$ cat src/rtl/data_chpack_pkg.sv
// Shared constants and mode arithmetic for the channel packer.
// Used by data_chpack and data_chpack_acc.
package data_chpack_pkg;

    // Largest mode any supported lane count can need (CH_COUNT up to 16).
    localparam int unsigned MAX_MODE_LIMIT = 32'd4;

    function automatic int unsigned mode_clamp(input int unsigned mode, input int unsigned max_mode);
        if (mode > max_mode) begin
            return max_mode;
        end else begin
            return mode;
        end
    endfunction

    function automatic int unsigned beats_per_word(input int unsigned mode, input int unsigned max_mode);
        return 32'd1 << (max_mode - mode_clamp(mode, max_mode));
    endfunction

    function automatic int unsigned fill_count(input int unsigned pos, input int unsigned mode);
        return (pos + 32'd1) << mode;
    endfunction

endpackage

$ cat src/rtl/data_chpack_acc.sv
// Lane accumulator for data_chpack: each accepted beat lands in lane group pos.
// With DATA_CHPACK_ZERO_FILL_EN defined the accumulator clears whenever a word closes.
module data_chpack_acc
    import data_chpack_pkg::*;
#(
    parameter int unsigned DATA_WIDTH = 16,
    parameter int unsigned CH_COUNT   = 8,
    parameter int unsigned POS_WIDTH  = 3,
    parameter int unsigned MODE_WIDTH = 2
) (
    input  logic                           clk,
    input  logic                           rst,
    input  logic                           wr_en,
    input  logic                           close,
    input  logic [POS_WIDTH-1:0]           pos,
    input  logic [MODE_WIDTH-1:0]          mode,
    input  logic [CH_COUNT*DATA_WIDTH-1:0] lanes,
    output logic [CH_COUNT*DATA_WIDTH-1:0] merged
);

    logic [CH_COUNT*DATA_WIDTH-1:0] acc_r;
    logic [CH_COUNT-1:0]            lane_we_s;
    int unsigned                    src_s;

    // Decode the lane group of this beat and overlay the incoming lanes on the accumulator.
    always_comb begin
        lane_we_s = {CH_COUNT{1'b0}};
        merged    = acc_r;
        src_s     = 32'd0;
        for (int unsigned l = 0; l < CH_COUNT; l++) begin
            if ((l >> mode) == 32'(pos)) begin
                lane_we_s[l] = 1'b1;
            end else begin
                lane_we_s[l] = 1'b0;
            end
        end
        for (int unsigned l = 0; l < CH_COUNT; l++) begin
            src_s = l & ((32'd1 << mode) - 32'd1);
            if (lane_we_s[l]) begin
                merged[l*DATA_WIDTH +: DATA_WIDTH] = lanes[src_s*DATA_WIDTH +: DATA_WIDTH];
            end else begin
                merged[l*DATA_WIDTH +: DATA_WIDTH] = acc_r[l*DATA_WIDTH +: DATA_WIDTH];
            end
        end
    end

    // Accumulator storage; a closing beat goes straight to the output register.
    always_ff @(posedge clk or negedge rst) begin
        if (!rst) begin
            acc_r <= {(CH_COUNT*DATA_WIDTH){1'b0}};
        end else if (wr_en && !close) begin
            acc_r <= merged;
`ifdef DATA_CHPACK_ZERO_FILL_EN
        end else if (wr_en && close) begin
            acc_r <= {(CH_COUNT*DATA_WIDTH){1'b0}};
`endif
        end
    end

endmodule

$ cat src/rtl/data_chpack.sv
// Channel packer: folds 2^cfg_mode active lanes per input beat into full CH_COUNT-lane words.
// Build macro DATA_CHPACK_ZERO_FILL_EN zeroes lanes at or above m_out_fill in flushed partial words.
module data_chpack
    import data_chpack_pkg::*;
#(
    parameter int unsigned DATA_WIDTH  = 16,
    parameter int unsigned CH_COUNT    = 8,
    parameter int unsigned TAG_WIDTH   = 1,
    parameter int unsigned _MODE_WIDTH = $clog2($clog2(CH_COUNT) + 1),
    parameter int unsigned _FILL_WIDTH = $clog2(CH_COUNT) + 1
) (
    input  logic                           clk,
    input  logic                           rst,
    input  logic [_MODE_WIDTH-1:0]         cfg_mode,
    input  logic [CH_COUNT*DATA_WIDTH-1:0] s_in_data,
    input  logic [TAG_WIDTH-1:0]           s_in_tag,
    input  logic                           s_in_valid,
    input  logic                           s_in_last,
    output logic                           s_in_ready,
    output logic [CH_COUNT*DATA_WIDTH-1:0] m_out_data,
    output logic [TAG_WIDTH-1:0]           m_out_tag,
    output logic [_FILL_WIDTH-1:0]         m_out_fill,
    output logic                           m_out_valid,
    output logic                           m_out_last,
    input  logic                           m_out_ready
);

    localparam int unsigned MAX_MODE  = $clog2(CH_COUNT);
    localparam int unsigned POS_WIDTH = MAX_MODE;
    localparam int unsigned BUS_WIDTH = CH_COUNT * DATA_WIDTH;

    logic [POS_WIDTH-1:0]   pos_r;
    logic [_MODE_WIDTH-1:0] mode_r;
    logic [TAG_WIDTH-1:0]   tag_r;
    logic [_MODE_WIDTH-1:0] eff_mode_s;
    logic [POS_WIDTH-1:0]   last_pos_s;
    logic [TAG_WIDTH-1:0]   first_tag_s;
    logic [_FILL_WIDTH-1:0] fill_s;
    logic                   s_in_ready_s;
    logic                   accept_s;
    logic                   close_s;
    logic [BUS_WIDTH-1:0]   merged_s;

    // Handshake and word-boundary decode; the mode is taken live only on the first beat of a word.
    always_comb begin
        s_in_ready_s = !m_out_valid || m_out_ready;
        accept_s     = s_in_valid && s_in_ready_s;
        if (pos_r == {POS_WIDTH{1'b0}}) begin
            eff_mode_s  = _MODE_WIDTH'(mode_clamp(32'(cfg_mode), MAX_MODE));
            first_tag_s = s_in_tag;
        end else begin
            eff_mode_s  = mode_r;
            first_tag_s = tag_r;
        end
        last_pos_s = POS_WIDTH'(beats_per_word(32'(eff_mode_s), MAX_MODE) - 32'd1);
        fill_s     = _FILL_WIDTH'(fill_count(32'(pos_r), 32'(eff_mode_s)));
        close_s    = accept_s && ((pos_r == last_pos_s) || s_in_last);
    end

    assign s_in_ready = s_in_ready_s;

    data_chpack_acc #(
        .DATA_WIDTH (DATA_WIDTH),
        .CH_COUNT   (CH_COUNT),
        .POS_WIDTH  (POS_WIDTH),
        .MODE_WIDTH (_MODE_WIDTH)
    ) u_acc (
        .clk    (clk),
        .rst    (rst),
        .wr_en  (accept_s),
        .close  (close_s),
        .pos    (pos_r),
        .mode   (eff_mode_s),
        .lanes  (s_in_data),
        .merged (merged_s)
    );

    // Slot pointer, latched mode and first-beat tag of the word in progress.
    always_ff @(posedge clk or negedge rst) begin
        if (!rst) begin
            pos_r  <= {POS_WIDTH{1'b0}};
            mode_r <= {_MODE_WIDTH{1'b0}};
            tag_r  <= {TAG_WIDTH{1'b0}};
        end else if (accept_s) begin
            if (close_s) begin
                pos_r <= {POS_WIDTH{1'b0}};
            end else begin
                pos_r <= pos_r + {{(POS_WIDTH-1){1'b0}}, 1'b1};
            end
            mode_r <= eff_mode_s;
            tag_r  <= first_tag_s;
        end
    end

    // Output word register: loads on a closing beat, drops valid once the word is taken.
    always_ff @(posedge clk or negedge rst) begin
        if (!rst) begin
            m_out_data  <= {BUS_WIDTH{1'b0}};
            m_out_tag   <= {TAG_WIDTH{1'b0}};
            m_out_fill  <= {_FILL_WIDTH{1'b0}};
            m_out_last  <= 1'b0;
            m_out_valid <= 1'b0;
        end else if (close_s) begin
            m_out_data  <= merged_s;
            m_out_tag   <= first_tag_s;
            m_out_fill  <= fill_s;
            m_out_last  <= s_in_last;
            m_out_valid <= 1'b1;
        end else if (m_out_ready) begin
            m_out_valid <= 1'b0;
        end
    end

endmodule

$ cat config.mk
export PLATFORM = asap7
export DESIGN_NAME = data_chpack
export DESIGN_NICKNAME = d
export VERILOG_FILES = /design/src/rtl/data_chpack_pkg.sv /design/src/rtl/data_chpack_acc.sv /design/src/rtl/data_chpack.sv
export SDC_FILE = /design/constraint.sdc
export NUM_CORES = 1
export LEC_CHECK = 0
export BUFFER_PORTS_ARGS = -buffer_cell BUFx2_ASAP7_75t_R
export CORE_MARGIN = 1.5
export CORE_UTILIZATION = 50
export CORNER = TC
export DETAILED_ROUTE_END_ITERATION = 10
export GPL_ROUTABILITY_DRIVEN = 0
export GPL_TIMING_DRIVEN = 0
export HOLD_SLACK_MARGIN = 5.0
export PLACE_DENSITY = 0.84
export SLEW_MARGIN = 10
export SYNTH_ARGS = -nofsm -noshare
export SYNTH_HDL_FRONTEND = slang
export SYNTH_SLANG_ARGS = --single-unit
$ cat constraint.sdc
# times in ps, capacitances in fF
create_clock -name clk -period 920 [get_ports clk]
set_clock_uncertainty 15 [all_clocks]
set_input_delay 46 -clock clk [delete_from_list [all_inputs] [get_ports clk]]
set_output_delay 46 -clock clk [all_outputs]
set_load 0.5 [all_outputs]
==> results of run 1 <==
[cells by family after synthesis]
logic type             Yosys count  synth area share (%)
AO/OA/AOI/OAI                  586                  28.3
XOR/XNOR                         3                 0.207
buffers and inverters          376                  9.48
flip-flops                     269                  43.9
other                            1                0.0188
AND/OR/NAND/NOR                456                  18.0
[synth_stat cells]
| cell type | n | share of area [%] |
|---|---|---|
| DFFASRHQNx1 | 269 | 44 |
| AO32x1 | 18 | 0.90 |
| AO221x1 | 1 | 0.063 |
| NAND3x2 | 1 | 0.13 |
| BUFx6f | 7 | 0.44 |
| NAND2x2 | 5 | 0.31 |
| AO22x1 | 1 | 0.057 |
| AND5x1 | 1 | 0.050 |
| NOR3x2 | 2 | 0.25 |
| AND2x2 | 120 | 4.5 |
| NAND3x1 | 1 | 0.069 |
| NOR3x1 | 1 | 0.069 |
| BUFx4f | 1 | 0.050 |
| OAI21x1 | 19 | 0.95 |
| OA222x2 | 16 | 1.2 |
| NOR2x1 | 5 | 0.19 |
| AOI211x1 | 16 | 1.2 |
| BUFx3 | 36 | 1.4 |
| AND4x2 | 2 | 0.10 |
| OA31x2 | 17 | 1.6 |
| INVx1 | 222 | 4.2 |
| AOI21x1 | 55 | 2.8 |
| OR3x2 | 1 | 0.044 |
| BUFx2 | 109 | 3.4 |
| NOR2x2 | 2 | 0.13 |
| XOR2x2 | 3 | 0.21 |
| OR4x1 | 38 | 1.7 |
| INVx2 | 1 | 0.025 |
| AO222x2 | 2 | 0.15 |
| AOI22x1 | 32 | 2.0 |
| OAI22x1 | 16 | 1.0 |
| OR3x1 | 41 | 1.5 |
| AND4x1 | 5 | 0.22 |
| NAND2x1 | 167 | 6.3 |
| TIEHIx1 | 1 | 0.019 |
| OA21x2 | 152 | 6.7 |
| AO21x1 | 188 | 7.1 |
| OR2x2 | 2 | 0.075 |
| AND3x1 | 61 | 2.3 |
| AND2x4 | 1 | 0.063 |
| OA211x2 | 53 | 2.7 |
[layout by cell type, fill, tap and decap left out, types with 32 or more instances in the layout]
master,n
OR4x1,38
OA21x2,152
INVx1,222
BUFx3,36
OR3x1,41
AOI21x1,55
AO21x1,188
OA211x2,53
AND2x2,120
TIEHIx1,269
AOI22x1,32
AND3x1,61
DFFASRHQNx1,269
BUFx2,498
NAND2x1,167
[worst max path at each step]
stage               cells past startpoint                  from  slack (ps)                            to
global route                            9  pos_r[2]$_DFFE_PN0P_         504    m_out_data[58]$_DFFE_PN0P_
detailed placement                      9  pos_r[2]$_DFFE_PN0P_         521   m_out_data[102]$_DFFE_PN0P_
floorplan                               9  pos_r[1]$_DFFE_PN0P_         566  u_acc.acc_r[102]$_DFFE_PN0P_
finish                                  9  pos_r[2]$_DFFE_PN0P_         513    m_out_data[58]$_DFFE_PN0P_
CTS                                     9  pos_r[2]$_DFFE_PN0P_         518    m_out_data[58]$_DFFE_PN0P_
global placement                        1                   rst         358  u_acc.acc_r[124]$_DFFE_PN0P_
[through the flow]
step	setup WS (ps)	instances
3_5_place_dp	521	2375
2_1_floorplan	566	1959
6_report	513	2537
5_1_grt	504	2537
4_1_cts	518	2529
3_3_place_gp	358	2372
[metal layers]
| metal | vias to the layer above | part of all wire [%] |
|---|---|---|
| M1 | 6803 | - |
| M2 | 10500 | 30 |
| M3 | 2029 | 48 |
| M4 | 313 | 17 |
| M5 | 4 | 4.6 |
| M6 | 0 | 0 |
| M7 | - | 0 |
[timing repair]
action,CTS,global route
hold buffers,127,8
hold endpoints to repair,267,8
setup buffers,0,0
[layout make-up]
class	instances	area, um^2	share of cell area (%)
Clock buffer	19	5.37	1.88
Clock inverter	8	0.962	0.338
Tap cell	158	4.61	1.62
Inverter	223	9.77	3.43
Timing Repair Buffer	393	29.8	10.5
Sequential cell	269	102	35.8
Multi-Input combinational cell	1045	108	38.0
Tie cell	269	11.8	4.13
Buffer	153	12.2	4.30
[sequential cells by signal (all words and copies together), names as in the netlist]
| signal | cells |
|---|---|
| u_acc.acc_r | 128 |
| m_out_data | 128 |
| mode_r | 2 |
| pos_r | 3 |
| m_out_valid | 1 |
| m_out_fill | 4 |
| m_out_last | 1 |
| m_out_tag | 1 |
| tag_r | 1 |
[power by group]
part / leakage (nW) / switching [mW] / internal, mW
logic: 141 / 0.499 / 0.501
clock network: 9.27 / 0.129 / 0.128
registers: 48.2 / 0.0978 / 0.574
[tightest hold or removal path, cell delays in order]
cell,delay (ps)
BUFx2,20
OA222x2,33
AOI211x1,17
AOI21x1,9
==> impl_metrics.sql, run 1 <==
INSERT INTO impl_metrics (metric_group, metric, value, unit) VALUES
('outcome', 'outcome', 'complete, no violations', ''),
('grt', 'grt.m4_usage', '4.70', '%'),
('die', 'core.rowCount', '79', ''),
('cts', 'tritoncts.num_buffers', '16', ''),
('logic_synthesis', 'postSynthAreaPerCell', '0.137', 'um^2'),
('route', 'drt-pass1-iter-count', '4', ''),
('route', 'wl_m3', '3.33', 'mm'),
('hold_path', 'hp-class', 'in -> reg', ''),
('run', 'drv_cap', '0', ''),
('timing', 'min_period', '407', 'ps'),
('hold_path', 'min_from', 's_in_data[19]', ''),
('cts', 'clk_root_buffer_cell', 'BUFx8', ''),
('power_and_ir_drop', 'post-layout-total-power', '1.93', 'mW'),
('cells_and_area', 'num-nets-final', '2506', ''),
('setup_path', 'timing.critical_path.slowest_cell_delay', '57', 'ps'),
('setup_path', 'timing.critical_path.cells', 'BUFx3, INVx1, AND4x2, OR3x1, BUFx3, OAI21x1, BUFx3, BUFx3, AOI22x1', ''),
('power_and_ir_drop', 'p_per_area', '6770', 'nW/um^2'),
('timing', 'setup_viol', '0', ''),
('die', 'initial_core_util', '50.6', '%'),
('cts', 'cts_htree_levels', '1', ''),
('route', 'remaining_design_rule_violation_count', '0', ''),
('route', 'detailroute.wirelength.m4', '1.18', 'mm'),
('die', 'die_area', '603', 'um^2'),
('cells_and_area', 'area_delta_synth_final', '22.6', '%'),
('setup_path', 'worst-endpoint-arrival', '453', 'ps'),
('route', 'drtIter0Drc', '642', ''),
('grt', 'grt-busiest-layer', 'M2', ''),
('placed_design', 'placement.cell_area', '268', 'um^2'),
('grt', 'grt.overflow.total', '0', ''),
('timing', 'max_slew.worst_pin.slew', '227', 'ps'),
('route', 'vias', '19600', ''),
('setup_path', 'worstRegToRegCells', '9', ''),
('power_and_ir_drop', 'total_leakage_power', '198', 'nW'),
('setup_path', 'crit_path_top_delay_cell', 'DFFASRHQNx1', ''),
('logic_synthesis', 'synth-warning-count', '1', ''),
('placed_design', 'dp_hpwl', '5.17', 'mm'),
('grt', 'global_route_wire_length_before_repair', '10.2', 'mm'),
('grt', 'grt_use_total', '13.2', '%'),
('setup_path', 'setup.worst_path.start_class', 'flip-flop', ''),
('logic_synthesis', 'post_synth_num_cell_types', '41', ''),
('route', 'wl_m2', '2.08', 'mm'),
('cts', 'cts_resized', '0', ''),
('grt', 'use_m2', '29.6', '%'),
('cells_and_area', 'postLayoutCellArea', '285', 'um^2'),
('cts', 'clock_latency', '87', 'ps'),
('grt', 'vias_in_the_first_global_route', '17600', ''),
('timing', 'min_period_over_period', '44.2', '%'),
('die', 'floorplan.die.width', '24.5', 'um'),
('timing', 'fmaxAchievable', '2460', 'MHz'),
('route', 'vias_per_cell', '7.74', ''),
('timing', 'max-slew-margin-rel', '28.9', '%'),
('cts', 'cts_tree', 'built', ''),
('cells_and_area', 'post_route_cells_drive_above_1_share', '40.1', '%'),
('die', 'coreArea', '458', 'um^2'),
('setup_path', 'timing.critical_path.mode_cell', 'BUFx3', ''),
('setup_path', 'type_of_the_worst_setup_path', 'reg -> reg', ''),
('hold_path', 'hold_path_end', 'm_out_data[83]$_DFFE_PN0P_', ''),
('setup_path', 'crit_path_end_kind', 'flip-flop', ''),
('logic_synthesis', 'ys_seq_area_share', '43.9', '%'),
('logic_synthesis', 'netlist_instances', '1691', ''),
('logic_synthesis', 'synth.ff_latch_count', '269', ''),
('setup_path', 'worst-r2r-setup-slack', '513', 'ps'),
('die', 'number_of_top_level_pins', '272', ''),
('cells_and_area', 'finish.utilization', '62.1', '%'),
('route', 'postRouteAntennaNets', '0', ''),
('grt', 'grt_start_max_net_pins', '90', ''),
('cts', 'sinks_on_clock_net', '269', ''),
('power_and_ir_drop', 'max-vdd-ir-drop', '2740', 'uV'),
('setup_path', 'cp_data_required_time', '966', 'ps'),
('setup_path', 'r2r_start', 'pos_r[2]$_DFFE_PN0P_', ''),
('cells_and_area', 'diodes', '0', '');
Power figures use the tool's default switching activity.
==> inputs of run 2 (changes only) <==
- ABC_AREA: not set -> 1
- PLACE_DENSITY: 0.84 -> 0.86
- clock period: 920 -> 352 ps (I/O delays scaled with it)
==> impl_metrics.sql, run 2 <==
INSERT INTO impl_metrics (metric_group, metric, value, unit) VALUES
('logic_synthesis', 'synth_largest_type_area_fraction', '39.7', '%'),
('cts', 'clk_root_buffer_cell', 'BUFx8', ''),
('die', 'die_area', '659', 'um^2'),
('route', 'post_drt_wl_per_cell', '2.78', 'um'),
('die', 'floorplan.die.width', '25.7', 'um'),
('timing', 'min_period', '414', 'ps'),
('cells_and_area', 'multi_input_area', '135', 'um^2'),
('cells_and_area', 'post_route_cells_drive_above_1_share', '32.5', '%'),
('setup_path', 'worst_setup_path_endpoint', 'm_out_data[38]$_DFFE_PN0P_', ''),
('logic_synthesis', 'ys_seq_area_share', '39.7', '%'),
('setup_path', 'critical_path_peak_fanout', '8', ''),
('timing', 'max-slew-margin-rel', '18.9', '%'),
('route', 'wl_m3', '4.23', 'mm'),
('logic_synthesis', 'ys_top_cells_by_count', 'OAI21x1 (446), DFFASRHQNx1 (269), INVx1 (244)', ''),
('timing', 'min_period_over_period', '118', '%'),
('setup_path', 'setup.worst_path.start_class', 'flip-flop', ''),
('route', 'drt-pass1-iter-count', '4', ''),
('die', 'die_y', '25.7', 'um'),
('logic_synthesis', 'synthAdderAreaFrac', '0', '%'),
('cts', 'sinks_on_clock_net', '269', ''),
('logic_synthesis', 'postSynthAreaPerCell', '0.135', 'um^2'),
('die', 'coreArea', '507', 'um^2'),
('cts', 'clkTransAtPathRegs', '18', 'ps'),
('logic_synthesis', 'post_synth_num_cell_types', '26', ''),
('logic_synthesis', 'synth.area.top_cells', 'DFFASRHQNx1 (40%), OAI21x1 (20%), AOI21x1 (9.1%)', ''),
('logic_synthesis', 'synth-compound-area-share', '34.0', '%'),
('timing', 'grt_setup_unrepaired', 'yes', ''),
('setup_path', 'type_of_the_worst_setup_path', 'reg -> reg', ''),
('setup_path', 'crit_path_end_kind', 'flip-flop', ''),
('die', 'number_of_top_level_pins', '272', ''),
('cells_and_area', 'reg.largest.list', 'm_out_data (128), u_acc.acc_r (128), m_out_fill (4)', ''),
('logic_synthesis', 'synth.ff_latch_count', '269', ''),
('route', 'detailroute.wirelength.m4', '1.31', 'mm'),
('setup_path', 'r2r_end', 'm_out_data[38]$_DFFE_PN0P_', ''),
('logic_synthesis', 'ys_dominant_reg_cell', 'DFFASRHQNx1', ''),
('setup_path', 'worstRegToRegCells', '14', ''),
('route', 'drtIter0Drc', '548', ''),
('cells_and_area', 'num-nets-final', '3025', ''),
('cells_and_area', 'diodes', '0', ''),
('logic_synthesis', 'synth_comb_area_leader', 'compound AO/OA/AOI/OAI gates', ''),
('cts', 'tritoncts.num_buffers', '17', ''),
('grt', 'grt_use_total', '14.4', '%'),
('die', 'initial_core_util', '50.7', '%'),
('cells_and_area', 'seqCellArea', '102', 'um^2'),
('logic_synthesis', 'synth_most_common_cell', 'OAI21x1', ''),
('timing', 'max_slew.worst_pin.slew', '260', 'ps'),
('run', 'drv_cap', '0', ''),
('route', 'vias', '23500', ''),
('timing', 'setup_viol', '250', ''),
('setup_path', 'worst-endpoint-arrival', '477', 'ps'),
('timing', 'final_worst_slack', '-61.8', 'ps'),
('outcome', 'outcome', 'complete, but fails checks', ''),
('grt', 'global_route_wire_length_before_repair', '12.1', 'mm'),
('placed_design', 'io_buffers', '271', ''),
('placed_design', 'dp_hpwl', '5.82', 'mm'),
('timing', 'timing.final.max_slew_violations', '0', ''),
('logic_synthesis', 'synth_simple_gate_area_share', '17.2', '%'),
('route', 'drt-total-wl', '8.52', 'mm'),
('cts', 'cts_tree', 'built', ''),
('cells_and_area', 'nFillCells', '2057', ''),
('route', 'postRouteAntennaNets', '0', ''),
('route', 'wl_m2', '2.35', 'mm'),
('logic_synthesis', 'mappedNetlistArea', '257', 'um^2'),
('grt', 'grt_start_max_net_pins', '89', ''),
('cts', 'cts_htree_levels', '1', ''),
('cts', 'clock_tree.buffer_depth', '3', ''),
('logic_synthesis', 'async_flop_share', '100', '%'),
('setup_path', 'startpoint', 'pos_r[0]$_DFFE_PN0P_', ''),
('logic_synthesis', 'netlist_instances', '1907', ''),
('outcome', 'violations_in_the_final_reports', 'setup timing', ''),
('route', 'vias_per_cell', '7.66', ''),
('setup_path', 'cp_data_required_time', '415', 'ps'),
('grt', 'grt.overflow.total', '0', ''),
('logic_synthesis', 'yosysTopAreaCell', 'DFFASRHQNx1', ''),
('cells_and_area', 'final_common_cell', 'BUFx2', ''),
('cells_and_area', 'area_delta_synth_final', '36.7', '%'),
('cells_and_area', 'finish.utilization', '69.3', '%'),
('timing', 'totalNegativeSetupSlack', '-12606', 'ps'),
('grt', 'vias_in_the_first_global_route', '20900', ''),
('logic_synthesis', 'synth_xor_area_share', '0.437', '%'),
('logic_synthesis', 'synth-warning-count', '1', ''),
('die', 'core.rowCount', '83', ''),
('setup_path', 'worst-r2r-setup-slack', '-62', 'ps'),
('hold_path', 'hp-class', 'in -> reg', ''),
('cts', 'clock_latency', '90', 'ps'),
('timing', 'timing_hold_violations_final', '0', ''),
('timing', 'hold_ws', '6.42', 'ps'),
('route', 'remaining_design_rule_violation_count', '0', ''),
('cells_and_area', 'mostFrequentLayoutCells', 'BUFx2 (622), OAI21x1 (446), DFFASRHQNx1 (269), TIEHIx1 (269), INVx1 (243)', ''),
('setup_path', 'r2r_start', 'pos_r[0]$_DFFE_PN0P_', ''),
('timing', 'fmaxAchievable', '2420', 'MHz');
[run 2: metrics by stage]
step           area (um^2)  worst slack, ps  std cells
3_3_place_gp           296             -194       2612
3_5_place_dp           297             -137       2615
5_1_grt                351            -61.5       3065
2_1_floorplan          271            -74.0       2175
6_report               351            -61.8       3065
4_1_cts                341            -41.6       3018
[run 2: worst min path at each step]
stage                                         to  cells past startpoint                    startpoint  slack [ps]
finish                         tag_r$_DFFE_PN0P_                      7                      s_in_tag           6
global route         u_acc.acc_r[94]$_DFFE_PN0P_                      8                 s_in_data[94]           7
CTS                   m_out_data[35]$_DFFE_PN0P_                      7                 s_in_data[35]           5
detailed placement     m_out_data[5]$_DFFE_PN0P_                      1                           rst          16
global placement    u_acc.acc_r[120]$_DFFE_PN0P_                      1  u_acc.acc_r[120]$_DFFE_PN0P_          40
floorplan              m_out_data[0]$_DFFE_PN0P_                      0                           rst         -19
[run 2: worst max-delay path, cell delays in order, from the launching register on]
cell and delay (ps):
DFFASRHQNx1 61, BUFx6f 24, NAND2x2 21, BUFx6f 22, OAI21x1 18, NAND2x2 29
BUFx6f 25, NOR2x2 23, NAND2x2 24, NAND2x2 16, BUFx3 22, OR2x6 34
BUFx12f 23, OAI21x1 21, OAI21x1 15
[run 2: logic make-up (layout without fill, tap and decap cells)]
family,after synthesis,count (layout)
compound gates,776,776
simple gates,457,457
buf+inv,397,1121
flops,269,269
xor+xnor,7,7
other cells,1,269
[run 2: layout make-up]
cell class	count	share of cell area, %
Multi-Input combinational cell	1240	38.4
Tie cell	269	3.35
Timing Repair Buffer	697	16.8
Clock buffer	20	1.56
Clock inverter	9	0.390
Inverter	247	3.13
Sequential cell	269	29.0
Buffer	148	5.98
Tap cell	166	1.38
[run 2: timing repair]
action | CTS | global route
pin swaps | 47 | 51
hold endpoints to repair | 435 | 0
resized for setup | 188 | 122
setup buffers | 60 | 35
hold buffers | 306 | 0
gates cloned | 9 | 14
endpoints found under the setup margin | 251 | 250
[run 2: layer usage]
metal	track usage [%]	part of all wire (%)	vias up
M1	-	-	7901
M2	30.4	28	12500
M3	30.1	50	2603
M4	4.17	15	444
M5	5.56	7.0	16
M6	0.157	0.28	6
M7	0.210	0.070	-
Power of run 2 is left out: the tool's default activity adds up to more than one toggle a clock period on the data nets, which glitch-free logic cannot reach.
==> inputs of run 3 (changes only) <==
- CORE_UTILIZATION: 50 -> 54
- CTS_BUF_LIST: not set -> BUFx8_ASAP7_75t_R
- PLACE_DENSITY: 0.86 -> 0.91
==> impl_metrics.sql, run 3 (synthesis gave the netlist of run 2 again) <==
INSERT INTO impl_metrics (metric_group, metric, value, unit) VALUES
('run', 'drv_cap', '0', ''),
('setup_path', 'r2r_start', 'pos_r[2]$_DFFE_PN0P_', ''),
('placed_design', 'dp_hpwl', '5.72', 'mm'),
('grt', 'grt_use_total', '15.6', '%'),
('timing', 'timing_hold_violations_final', '0', ''),
('setup_path', 'crit_buf_inv', '7', ''),
('timing', 'min_period', '422', 'ps'),
('route', 'remaining_design_rule_violation_count', '0', ''),
('cts', 'clk_root_buffer_cell', 'BUFx8', ''),
('timing', 'setup_viol', '250', ''),
('die', 'coreArea', '470', 'um^2'),
('outcome', 'violations_in_the_final_reports', 'setup timing', ''),
('setup_path', 'timing.critical_path.cells', 'BUFx6f, INVx4, OAI21x1, OAI21x1, BUFx3, NAND3x2, AOI21x1, AOI21x1, BUFx3, NAND2x2, BUFx6f, BUFx6f, BUFx12f, OAI21x1', ''),
('setup_path', 'setup.worst_path.start_class', 'flip-flop', ''),
('grt', 'grt.m4_usage', '5.45', '%'),
('timing', 'fmaxAchievable', '2370', 'MHz'),
('grt', 'grt.overflow.total', '0', ''),
('route', 'postRouteAntennaNets', '0', ''),
('setup_path', 'critical_path_peak_fanout', '7', ''),
('timing', 'max_slew.worst_pin.slew', '263', 'ps'),
('cells_and_area', 'post_route_cells_drive_above_1_share', '33.1', '%'),
('die', 'number_of_top_level_pins', '272', ''),
('timing', 'min_period_over_period', '120', '%'),
('route', 'vias', '23900', ''),
('die', 'core.rowCount', '80', ''),
('cells_and_area', 'final_common_cell', 'BUFx2', ''),
('setup_path', 'worst-r2r-setup-slack', '-70', 'ps'),
('grt', 'routing_usage_on_m3', '32.1', '%'),
('die', 'initial_core_util', '54.7', '%'),
('cells_and_area', 'reg.largest.list', 'm_out_data (128), u_acc.acc_r (128), m_out_fill (4)', ''),
('route', 'drtIter0Drc', '512', ''),
('setup_path', 'cp_data_required_time', '401', 'ps'),
('setup_path', 'crit_path_end_kind', 'flip-flop', ''),
('setup_path', 'timing.critical_path.slowest_cell_delay', '62', 'ps'),
('setup_path', 'type_of_the_worst_setup_path', 'reg -> reg', ''),
('cts', 'cts_tree', 'built', ''),
('cells_and_area', 'finish.utilization', '75.0', '%'),
('cts', 'clock_tree.buffer_depth', '3', ''),
('die', 'die_y', '24.8', 'um'),
('cts', 'tritoncts.num_buffers', '34', ''),
('cells_and_area', 'mostFrequentLayoutCells', 'BUFx2 (585), OAI21x1 (446), DFFASRHQNx1 (269), TIEHIx1 (269), INVx1 (248)', ''),
('grt', 'grt_start_max_net_pins', '95', ''),
('timing', 'grt_setup_unrepaired', 'yes', ''),
('setup_path', 'worst-endpoint-arrival', '470', 'ps'),
('route', 'drt-pass1-iter-count', '6', ''),
('cts', 'sinks_on_clock_net', '269', ''),
('setup_path', 'crit_path_top_delay_cell', 'DFFASRHQNx1', ''),
('grt', 'use_m2', '32.3', '%'),
('cells_and_area', 'num-nets-final', '3013', ''),
('route', 'post_drt_wl_per_cell', '2.92', 'um'),
('cts', 'cts_htree_levels', '2', ''),
('cts', 'clkTransAtPathRegs', '16', 'ps'),
('die', 'floorplan.die.width', '24.8', 'um'),
('cells_and_area', 'nFillCells', '1724', ''),
('timing', 'max-slew-margin-rel', '18.0', '%'),
('route', 'vias_per_cell', '7.81', ''),
('cells_and_area', 'area_delta_synth_final', '37.1', '%'),
('setup_path', 'startpoint', 'pos_r[2]$_DFFE_PN0P_', ''),
('outcome', 'outcome', 'complete, but fails checks', ''),
('placed_design', 'io_buffers', '271', ''),
('grt', 'vias_in_the_first_global_route', '21100', ''),
('timing', 'final_worst_slack', '-69.7', 'ps'),
('timing', 'timing.final.max_slew_violations', '0', ''),
('setup_path', 'cpLargestDelayFamily', 'buffers and inverters', ''),
('route', 'drt-total-wl', '8.91', 'mm'),
('die', 'die_area', '616', 'um^2'),
('hold_path', 'min_from', 's_in_data[59]', ''),
('cells_and_area', 'diodes', '0', ''),
('cts', 'clock_latency', '86', 'ps'),
('grt', 'global_route_wire_length_before_repair', '12.1', 'mm'),
('hold_path', 'hp-class', 'in -> reg', ''),
('grt', 'grt-busiest-layer', 'M2', '');
[run 3: cell types whose count changed in the layout (fill, tap and decap cells not counted), sizes merged]
cell	previous run	this run
INV	254	255
CKINVDC	2	0
NOR2	119	120
BUF	865	861
[run 3: per-layer routing]
metal,vias up,wire (um)
M4,520,1510
M3,2885,4390
M6,10,11
M2,12500,2320
M7,-,20
M1,7890,-
M5,21,654
[run 3: through the flow]
step / cells / setup TNS, ps / cell area (um^2) / hold WS (ps) / worst slack [ps]
floorplan: 2175 / -16537 / 271 / -18.6 / -74.0
global placement: 2606 / -72346 / 296 / 39.7 / -187
detailed placement: 2609 / -30155 / 297 / 14.1 / -137
CTS: 3001 / -9409 / 339 / 5.02 / -46.5
global route: 3055 / -15436 / 352 / 6.49 / -72.2
finish: 3055 / -15340 / 352 / 8.42 / -69.7
[run 3: final timing paths]
path                                                end  cells after the start
max reg2reg                 u_acc.acc_r[43]$_DFFE_PN0P_                     14
min reg2reg                u_acc.acc_r[119]$_DFFE_PN0P_                      1
max                         u_acc.acc_r[43]$_DFFE_PN0P_                     14
min in group asynchronous     m_out_data[6]$_DFFE_PN0P_                      4
max in group asynchronous   m_out_data[124]$_DFFE_PN0P_                      5
min                         m_out_data[123]$_DFFE_PN0P_                      7
[run 3: cell type report]
cell class / instances / area [um^2] / share of cell area (%)
Buffer: 147 / 20.4 / 5.79
Clock buffer: 46 / 8.05 / 2.28
Clock inverter: 8 / 0.365 / 0.103
Inverter: 247 / 11.0 / 3.13
Multi-Input combinational cell: 1241 / 136 / 38.6
Sequential cell: 269 / 102 / 28.9
Tap cell: 160 / 4.67 / 1.32
Tie cell: 269 / 11.8 / 3.34
Timing Repair Buffer: 668 / 57.9 / 16.4
[run 3: timing repair]
action,CTS,global route
cloned,12,21
setup buffers,58,34
hold endpoints to repair,498,1
hold buffers,269,1
gates resized for setup,175,183
pin swaps,47,55
setup endpoints to repair,251,250
[run 3: tightest hold or removal path: cells and delay by family]
kind            cells  cell delay (ps)
buf+inv             3               51
compound gates      3               38
simple gates        1               15
Power of run 3 is left out for the same reason.
